## config.mk

```make
export PLATFORM = ihp-sg13g2
export DESIGN_NAME = universal_shift_reg
export DESIGN_NICKNAME = d
export VERILOG_FILES = /design/src/rtl/universal_shift_reg.sv
export SDC_FILE = /design/constraint.sdc
export NUM_CORES = 1
export LEC_CHECK = 0
export BUFFER_PORTS_ARGS = -buffer_cell sg13g2_buf_2
export CORE_MARGIN = 20
export CORE_UTILIZATION = 53
export DETAILED_ROUTE_END_ITERATION = 16
export PLACE_DENSITY_LB_ADDON = 0.05
export SYNTH_ARGS = -nofsm -noshare
export SYNTH_HDL_FRONTEND = slang
export SYNTH_SLANG_ARGS = --single-unit
```

## constraint.sdc

```tcl
create_clock -name clk -period 1.5 [get_ports clk]
set_clock_uncertainty 0.05 [all_clocks]
set_input_delay 0.3 -clock clk [delete_from_list [all_inputs] [get_ports clk]]
set_output_delay 0.3 -clock clk [all_outputs]
set_load 0.05 [all_outputs]
```

## src/rtl/universal_shift_reg.sv

```systemverilog
// WIDTH-bit storage/serialising register: gated single-step ops (1-edge latency) plus a burst engine.
// While a burst runs or its done cycle is shown, G/mode/D/start/count are ignored; busy/done report progress.
module universal_shift_reg #(
    parameter int WIDTH = 8,
    parameter int CNT_W = 4
) (
    input  logic             clk,
    input  logic             rst,
    input  logic             G,
    input  logic [2:0]       mode,
    input  logic [WIDTH-1:0] D,
    input  logic             SI_R,
    input  logic             SI_L,
    input  logic             start,
    input  logic [CNT_W-1:0] count,
    output logic [WIDTH-1:0] Q,
    output logic [WIDTH-1:0] Qn_t,
    output logic             SO_L,
    output logic             SO_R,
    output logic             busy,
    output logic             done
);

    localparam logic [2:0] OP_HOLD  = 3'b000;
    localparam logic [2:0] OP_LOAD  = 3'b001;
    localparam logic [2:0] OP_SHL   = 3'b010;
    localparam logic [2:0] OP_SHR   = 3'b011;
    localparam logic [2:0] OP_ROL   = 3'b100;
    localparam logic [2:0] OP_ROR   = 3'b101;
    localparam logic [2:0] OP_ASR   = 3'b110;
    localparam logic [2:0] OP_CLEAR = 3'b111;

    typedef enum logic [1:0] {
        ST_IDLE = 2'd0,
        ST_RUN  = 2'd1,
        ST_DONE = 2'd2
    } state_t;

    state_t           state_q;
    logic [WIDTH-1:0] q_q;
    logic [WIDTH-1:0] q_d;
    logic [2:0]       bmode_q;
    logic [2:0]       op_sel;
    logic [CNT_W-1:0] rem_q;
    logic             busy_q;
    logic             done_q;
    logic             burst_req;

    // Only the shift/rotate family can be repeated as a burst; hold/load/clear stay single-step.
    assign burst_req = start && (mode != OP_HOLD) && (mode != OP_LOAD) && (mode != OP_CLEAR);
    assign op_sel    = (state_q == ST_RUN) ? bmode_q : mode;

    always_comb begin
        q_d = q_q;
        case (op_sel)
            OP_HOLD:  q_d = q_q;
            OP_LOAD:  q_d = D;
            OP_SHL:   q_d = {q_q[WIDTH-2:0], SI_R};
            OP_SHR:   q_d = {SI_L, q_q[WIDTH-1:1]};
            OP_ROL:   q_d = {q_q[WIDTH-2:0], q_q[WIDTH-1]};
            OP_ROR:   q_d = {q_q[0], q_q[WIDTH-1:1]};
            OP_ASR:   q_d = {q_q[WIDTH-1], q_q[WIDTH-1:1]};
            OP_CLEAR: q_d = '0;
            default:  q_d = q_q;
        endcase
    end

    always_ff @(posedge clk) begin
        if (rst) begin
            state_q <= ST_IDLE;
            q_q     <= '0;
            bmode_q <= OP_HOLD;
            rem_q   <= '0;
            busy_q  <= 1'b0;
            done_q  <= 1'b0;
        end else begin
            case (state_q)
                ST_IDLE: begin
                    if (G) begin
                        if (burst_req) begin
                            // Accept edge: capture the burst, register stays put.
                            bmode_q <= mode;
                            if (count == '0) begin
                                state_q <= ST_DONE;
                                done_q  <= 1'b1;
                            end else begin
                                state_q <= ST_RUN;
                                rem_q   <= count;
                                busy_q  <= 1'b1;
                            end
                        end else begin
                            q_q <= q_d;
                        end
                    end
                end
                ST_RUN: begin
                    q_q   <= q_d;
                    rem_q <= rem_q - 1'b1;
                    if (rem_q == CNT_W'(1)) begin
                        state_q <= ST_DONE;
                        busy_q  <= 1'b0;
                        done_q  <= 1'b1;
                    end
                end
                ST_DONE: begin
                    state_q <= ST_IDLE;
                    done_q  <= 1'b0;
                end
                default: begin
                    state_q <= ST_IDLE;
                    busy_q  <= 1'b0;
                    done_q  <= 1'b0;
                end
            endcase
        end
    end

    assign Q    = q_q;
    assign Qn_t = ~q_q;
    assign SO_L = q_q[WIDTH-1];
    assign SO_R = q_q[0];
    assign busy = busy_q;
    assign done = done_q;

endmodule

```

==> results of run 1 <==
==> per-layer routing <==
| layer | GRT usage, % | wire [µm] | up-vias |
|---|---|---|---|
| Metal5 | 0 | 0 | - |
| Metal4 | 0 | 67 | 0 |
| Metal2 | 16.9 | 2720 | 556 |
| Metal3 | 9.83 | 2100 | 18 |
| Metal1 | - | - | 658 |
==> cells in the mapped netlist, drive strengths merged <==
cell    instances  area share [%]
inv            14             3.5
or3             1            0.56
a21oi          11             4.4
a221oi         12             7.7
a22oi           9             4.3
and2            9             3.6
nor4            4             2.9
and3            1            0.56
nor2            9             3.1
nand2           8             2.6
xnor2           2             1.3
nand2b          6             2.7
o21ai          12             4.8
nand3           2            0.81
buf            10             4.3
nand3b          1            0.56
or4             1            0.64
nor2b           9             3.9
mux2            3             2.4
nor3            4             1.9
dfrbpq         19              41
tiehi           1            0.32
a21o            3             1.7
==> stage by stage <==
stage | util (%) | total power, mW
after floorplan | - | 1.02
after global placement | 69.1 | 1.11
after detailed placement | 69.1 | 1.11
after CTS | 70.4 | 1.29
after global routing | 70.4 | 1.34
final | 70.4 | 1.29
==> registers in the layout, summed over array words and instances, names as in the netlist <==
signal,flops
Q,8
bmode_q,3
busy,1
done,1
rem_q,4
state_q,2
==> power by group <==
part	total, mW	internal [mW]	switching (mW)
sequential	0.771	0.740	0.0309
clock	0.188	0.0685	0.120
combinational	0.332	0.114	0.218
==> critical path, delay by kind of cell, from the launching register on <==
kind / cells / cell delay [ns]
compound gates: 3 / 0.42
simple gates: 2 / 0.34
flops: 1 / 0.24
buf+inv: 1 / 0.18
==> cells by family (layout without fill, tap and decap cells) <==
kind of cell,after synthesis,in the layout,synth area share [%]
other,1,19,0.322
xor gates and xnor gates,2,2,1.29
buffers and inverters,24,68,7.74
and+or+nand+nor,55,55,23.9
DFF,19,19,41.3
AOI/OAI and AO/OA,47,47,23.0
muxes,3,3,2.42
==> worst min path at each step <==
stage / startpoint / endpoint / slack [ns] / depth (start not counted)
after floorplan: bmode_q[0] / bmode_q[0] / 0.25 / 2
after detailed placement: done / done / 0.25 / 1
after global placement: done / done / 0.25 / 1
after CTS: rst / rem_q[3] / 0.20 / 2
final: rst / rem_q[3] / 0.21 / 2
after global routing: rst / rem_q[3] / 0.20 / 2
==> layout make-up <==
type | count | area [µm²] | area share (%)
Multi-Input combinational cell | 107 | 1140 | 41.3
Sequential cell | 19 | 931 | 33.7
Timing Repair Buffer | 48 | 423 | 15.3
Tie cell | 19 | 138 | 5.00
Inverter | 14 | 78.0 | 2.83
Clock buffer | 5 | 45.4 | 1.64
Clock inverter | 1 | 5.44 | 0.197
==> results.sh, run 1 <==
export IMPL_via_count=1232
export IMPL_rows=16
export IMPL_antenna_found_initial=0
export IMPL_cts_tree="done"
export IMPL_final_antenna_net_count=0
export IMPL_max_freq_mhz=723
export IMPL_area_growth_pct=22.6
export IMPL_grt_ovfl_total=0
export IMPL_port_buffer_count=40
export IMPL_clock_sinks=19
export IMPL_period_needed_ns=1.38
export IMPL_reg2regPathDepth=6
export IMPL_wire_per_inst_um=22.9
export IMPL_p_per_area_nw_per_um2=468
export IMPL_placed_area_um2=2710
export IMPL_p_leak_nw=86.6
export IMPL_syn_area_per_cell_um2=14.9
export IMPL_synth_warnings=1
export IMPL_drt_iter0_drc=79
export IMPL_cts_setup_buffers=0
export IMPL_fin_hold_ws_ns=0.207
export IMPL_setup_ws_ns=0.117
export IMPL_ys_seq_elements=19
export IMPL_end_kind="register"
export IMPL_crit_type="reg2reg"
export IMPL_fp_dieArea_um2=11100
export IMPL_crit_start="state_q[1]"
export IMPL_final_common_cell="buf_2"
export IMPL_rsz0062_at_grt="false"
export IMPL_max_vdd_ir_drop_v=0.00699
export IMPL_critPathMaxFanout=7
export IMPL_setup_worst_path_end="Q[5]"
export IMPL_gp_congestion=0.522
export IMPL_drc=0
export IMPL_path_clk_slew_ns=0.07
export IMPL_drv_cap=0
export IMPL_cp_start_kind="register"
export IMPL_cts_buffers=5
export IMPL_drt_wl_total_um=4890
export IMPL_grt_max_degree=9
export IMPL_nets=235
export IMPL_well_tap_count=0
export IMPL_dp_hpwl_um=3990
export IMPL_fillers=193
export IMPL_relSlewSlack_pct=91.5
export IMPL_cts_repair_resized=0
export IMPL_cts_root_buf="buf_2"
export IMPL_fin_area_um2=2760
export IMPL_first_pass_iters=4
export IMPL_clockBufferDepth=2
export IMPL_slew_violations=0
export IMPL_drive_above_1_share_pct=25.8
export IMPL_core_um2=3920
export IMPL_path_common_cell="a221oi_1"
export IMPL_syn_inst=151
export IMPL_cts_hold_buffers=0
export IMPL_worst_slew_pin_slew_ns=0.214
export IMPL_start_util_pct=57.5
export IMPL_finalSetupViolations=0
export IMPL_cp_cell_sequence="nand2b_2 > and2_1 > a221oi_1 > buf_1 > a22oi_1 > a221oi_1"
export IMPL_vias_per_cell=5.78
export IMPL_crit_arrival_ns=1.39
export IMPL_grt_pass1_vias=1207
export IMPL_cp_slowest_cell="dfrbpq_1"
export IMPL_critical_path_max_stage_delay_ns=0.24
export IMPL_r2r_start="state_q[1]"
export IMPL_cts_max_level=2
export IMPL_hold_viol_final=0
export IMPL_final_cells=213
export IMPL_finalCritPeriodShare_pct=92.2
export IMPL_status="finished, final reports clean"
export IMPL_die_h_um=105
export IMPL_netlist_area_um2=2250
export IMPL_clkLatencyLatePin_ns=0.20
export IMPL_die_w_um=105
export IMPL_placed_cells=207
export IMPL_ys_seq_area_share_pct=41.3
export IMPL_boundaryPins=41
export IMPL_place_ws_ns=0.139
export IMPL_grt_usage_pct=6.44
export IMPL_min_path_type="in2reg"
export IMPL_grt_pass1_wl_um=7600
export IMPL_ys_types=31
export IMPL_rrSetupSlack_ns=0.12
export IMPL_cp_required_ns=1.51
export IMPL_fin_tns_setup_ns=0
export IMPL_most_common_layout_cells="buf_2 (46), dfrbpq_1 (19), tiehi (19), inv_1 (14)"
export IMPL_r2r_end="Q[5]"
export IMPL_drv_fanout=0
export IMPL_n_antenna_cell=0
Power figures use the tool's default switching activity.
==> inputs of run 2 (changes only) <==
CORE_UTILIZATION = 30   (was 53)
==> run 2 against run 1 <==
Against the previous run: global-route usage shrank 1.8 points; clock-buffer cell count is the same; fmax up 4.1%; highest routed layer unchanged; critical path type unchanged; flip-flop and latch count unchanged; worst hold slack gained 0.034 ns; setup slack improved by 0.054 ns; final cell count is 0.94% higher; critical path depth did not move; sequential power about the same; sequential share of layout area is 0.48 points lower.
==> results.sh, run 2 (synthesis results as in run 1) <==
export IMPL_critPathMaxFanout=7
export IMPL_cts_root_buf="buf_4"
export IMPL_fin_tns_setup_ns=0
export IMPL_wl_metal2_um=2810
export IMPL_via_count=1210
export IMPL_drive_above_1_share_pct=25.1
export IMPL_cts_setup_buffers=0
export IMPL_setup_ws_ns=0.171
export IMPL_boundaryPins=41
export IMPL_drv_fanout=0
export IMPL_final_common_cell="buf_2"
export IMPL_cp_required_ns=1.50
export IMPL_final_antenna_net_count=0
export IMPL_die_w_um=127
export IMPL_worst_slew_pin_slew_ns=0.197
export IMPL_grt_usage_pct=4.68
export IMPL_pwr_share_comb_pct=24.5
export IMPL_first_pass_iters=4
export IMPL_placed_area_um2=2720
export IMPL_dp_hpwl_um=4230
export IMPL_cts_repair_resized=0
export IMPL_p_switching_uw=378
export IMPL_cp_start_kind="register"
export IMPL_core_um2=7190
export IMPL_vias_per_cell=5.63
export IMPL_path_clk_slew_ns=0.04
export IMPL_clkLatencyLatePin_ns=0.19
export IMPL_p_per_area_nw_per_um2=486
export IMPL_grt_pass1_wl_um=8310
export IMPL_dr_wl_metal4_um=34
export IMPL_antenna_found_initial=0
export IMPL_netSwitchingFraction_pct=27.8
export IMPL_register_area_um2=931
export IMPL_max_freq_mhz=752
export IMPL_seq_power_share_pct=56.9
export IMPL_drt_wl_total_um=5210
export IMPL_p_int_uw=983
export IMPL_largest_register_ffs=8
export IMPL_max_vdd_ir_drop_v=0.00444
export IMPL_area_growth_pct=24.3
export IMPL_crit_type="reg2reg"
export IMPL_cts_hold_buffers=0
export IMPL_hold_viol_final=0
export IMPL_well_tap_count=0
export IMPL_fillers=492
export IMPL_drc=0
export IMPL_multi_input_comb_area_um2=1140
export IMPL_cts_max_level=2
export IMPL_clock_sinks=19
export IMPL_crit_arrival_ns=1.33
export IMPL_grt_pass1_vias=1323
export IMPL_place_ws_ns=0.110
export IMPL_period_needed_ns=1.33
export IMPL_grt_ovfl_total=0
export IMPL_wire_per_inst_um=24.2
export IMPL_gp_congestion=0.501
export IMPL_port_buffer_count=40
export IMPL_finalSetupViolations=0
export IMPL_most_common_layout_cells="buf_2 (40), dfrbpq_1 (19), tiehi (19), inv_1 (14)"
export IMPL_p_clk_share_pct=18.7
export IMPL_status="finished, final reports clean"
export IMPL_end_kind="register"
export IMPL_fp_dieArea_um2=16000
export IMPL_slew_violations=0
export IMPL_min_path_type="in2reg"
export IMPL_relSlewSlack_pct=92.1
export IMPL_cts_tree="done"
export IMPL_drv_cap=0
export IMPL_fin_area_um2=2800
export IMPL_grt_max_degree=9
export IMPL_finalCritPeriodShare_pct=88.6
export IMPL_nets=237
export IMPL_n_antenna_cell=0
export IMPL_cts_buffers=5
export IMPL_start_util_pct=31.3
export IMPL_rows=22
export IMPL_p_leak_nw=280
export IMPL_wl_metal3_um=2370
export IMPL_die_h_um=127
export IMPL_rsz0062_at_grt="false"
export IMPL_clockBufferDepth=2
export IMPL_drt_iter0_drc=41
## run 2: cell count changes in the layout (fill, tap and decap cells not counted), sizes merged
| cell | delta |
|---|---|
| buf | +2 |
## run 2: worst max-delay path, cell delays in order (launching register included)
cell,delay (ns)
dfrbpq_1,0.25
nand2b_2,0.15
and2_1,0.14
a221oi_1,0.14
buf_1,0.19
a221oi_1,0.12
a221oi_1,0.15
## run 2: cell type report
class,instances,area share [%]
clock buffers,5,2.59
clock inverters,1,0.194
inverters,14,2.79
multi-input cells,107,40.7
flip-flops and latches,19,33.2
tie cells,19,4.93
repair buffers,50,15.6
## run 2: per-stage QoR
step	cells	power [mW]	utilization, %	hold WS, ns
after detailed placement	209	1.12	37.9	0.257
final	215	1.36	39.0	0.241
after global placement	209	1.12	37.9	0.253
after floorplan	169	1.02	-	0.254
after global routing	215	1.42	39.0	0.243
after CTS	215	1.37	39.0	0.247
## run 2: worst paths after layout
path         startpoint         end  slack [ns]  cells past startpoint
min                 rst  state_q[1]        0.24                      2
min reg2reg        done        done        0.26                      1
max reg2reg  state_q[0]        Q[0]        0.17                      6
max          state_q[0]        Q[0]        0.17                      6
## run 2: power by group through the flow
stage          logic [mW]  registers (mW)  clock network, mW
2_1_floorplan       0.196           0.821                  0
3_3_place_gp        0.336           0.783                  0
3_5_place_dp        0.336           0.783                  0
4_1_cts             0.337           0.775              0.263
5_1_grt             0.362           0.779              0.284
6_report            0.333           0.774              0.254
## run 2: metal layers
metal | GRT usage (%) | part of all wire (%) | vias up
Metal2 | 11.7 | 54 | 540
Metal4 | 0 | 0.65 | 0
Metal5 | 0 | 0 | -
Metal3 | 7.56 | 45 | 8
Metal1 | - | - | 662
==> inputs of run 3 (changes only) <==
MAX_ROUTING_LAYER = Metal4   (was default)
==> run 3 against run 2 <==
Against the previous run: register-to-register slack about the same; global-route usage increased by 1.8 points; largest power group unchanged; clock-buffer cell count unchanged; flip-flop and latch count unchanged; clock power about the same; combinational power about the same; first-iteration DRC count decreased by 7.3%.
==> results.sh, run 3 (synthesis results as in run 1) <==
export IMPL_setup_worst_path_end="Q[0]"
export IMPL_port_buffer_count=40
export IMPL_finalCritPeriodShare_pct=89.1
export IMPL_drc=0
export IMPL_crit_start="state_q[0]"
export IMPL_fp_dieArea_um2=16000
export IMPL_max_vdd_ir_drop_v=0.00444
export IMPL_boundaryPins=41
export IMPL_placed_area_um2=2720
export IMPL_die_h_um=127
export IMPL_grt_pass1_vias=1339
export IMPL_slew_violations=0
export IMPL_r2r_end="Q[0]"
export IMPL_reg2regPathDepth=6
export IMPL_well_tap_count=0
export IMPL_placed_cells=209
export IMPL_rows=22
export IMPL_core_um2=7190
export IMPL_start_util_pct=31.3
export IMPL_drt_iter0_drc=38
export IMPL_worst_slew_pin_slew_ns=0.197
export IMPL_fin_hold_ws_ns=0.241
export IMPL_cts_setup_buffers=0
export IMPL_cp_required_ns=1.50
export IMPL_largest_register_ffs=8
export IMPL_final_common_cell="buf_2"
export IMPL_final_cells=215
export IMPL_cts_tree="done"
export IMPL_nets=237
export IMPL_cts_buffers=5
export IMPL_crit_type="reg2reg"
export IMPL_dp_hpwl_um=4230
export IMPL_grt_max_degree=9
export IMPL_area_growth_pct=24.3
export IMPL_most_common_layout_cells="buf_2 (40), dfrbpq_1 (19), tiehi (19), inv_1 (14)"
export IMPL_drt_wl_total_um=5210
export IMPL_clockBufferDepth=2
export IMPL_gp_congestion=0.621
export IMPL_setup_ws_ns=0.163
export IMPL_final_antenna_net_count=0
export IMPL_path_clk_slew_ns=0.04
export IMPL_min_path_type="in2reg"
export IMPL_crit_arrival_ns=1.34
export IMPL_clock_sinks=19
export IMPL_status="finished, final reports clean"
export IMPL_cts_root_buf="buf_4"
export IMPL_place_ws_ns=0.110
export IMPL_fillers=492
export IMPL_fin_tns_setup_ns=0
export IMPL_hold_viol_final=0
export IMPL_grt_pass1_wl_um=8320
export IMPL_rsz0062_at_grt="false"
export IMPL_fin_area_um2=2800
export IMPL_fin_util_pct=39.0
export IMPL_clkLatencyLatePin_ns=0.19
export IMPL_rrSetupSlack_ns=0.16
export IMPL_via_count=1208
export IMPL_end_kind="register"
export IMPL_p_per_area_nw_per_um2=486
export IMPL_drv_fanout=0
export IMPL_r2r_start="state_q[0]"
export IMPL_finalSetupViolations=0
export IMPL_p_leak_nw=280
export IMPL_finalPower_mw=1.36
export IMPL_critPathMaxFanout=7
export IMPL_cts_repair_resized=0
export IMPL_relSlewSlack_pct=92.1
export IMPL_period_needed_ns=1.34
export IMPL_grt_usage_pct=6.53
export IMPL_cts_max_level=2
export IMPL_drv_cap=0
export IMPL_cts_hold_buffers=0
export IMPL_grt_ovfl_total=0
export IMPL_max_freq_mhz=748
export IMPL_wire_per_inst_um=24.2
export IMPL_multi_input_comb_area_um2=1140
export IMPL_register_area_um2=931
export IMPL_first_pass_iters=4
export IMPL_drive_above_1_share_pct=25.1
export IMPL_die_w_um=127
export IMPL_n_antenna_cell=0
export IMPL_vias_per_cell=5.62
export IMPL_cp_start_kind="register"
export IMPL_antenna_found_initial=0
==> run 3: cell counts in the layout (fill, tap and decap cells not counted) <==
No cell type changed its count.
==> run 3: final cells by class <==
type                       instances  share of cell area (%)
inverter                          14                    2.79
multi-input combinational        107                    40.7
timing repair buffer              50                    15.6
sequential                        19                    33.2
clock inverter                     1                   0.194
tie                               19                    4.93
clock buffer                       5                    2.59
==> run 3: per-layer routing <==
metal | wire (µm) | global-route usage (%) | part of all wire (%) | vias to the layer above
Metal5 | 0 | - | 0 | -
Metal2 | 2800 | 11.7 | 54 | 538
Metal4 | 35 | 0 | 0.67 | 0
Metal3 | 2370 | 7.56 | 46 | 6
Metal1 | - | - | - | 664
==> run 3: worst max-delay path: stages (launching register included) <==
cell	delay, ns
dfrbpq_1	0.25
nand2b_2	0.15
and2_1	0.14
a221oi_1	0.14
buf_1	0.19
a221oi_1	0.12
a221oi_1	0.15
==> run 3: power breakdown <==
group	internal (mW)	switching, mW	total [mW]
logic	0.114	0.218	0.333
clock network	0.125	0.128	0.253
registers	0.744	0.0303	0.774
==> run 3: how the worst min path moves through the flow <==
stage                     cells past startpoint       start    endpoint  slack, ns
after global placement                        1        done        done       0.25
after CTS                                     2         rst  state_q[1]       0.25
after floorplan                               2  bmode_q[0]  bmode_q[0]       0.25
after global routing                          2         rst  state_q[1]       0.24
final                                         2         rst  state_q[1]       0.24
after detailed placement                      2        busy        busy       0.26
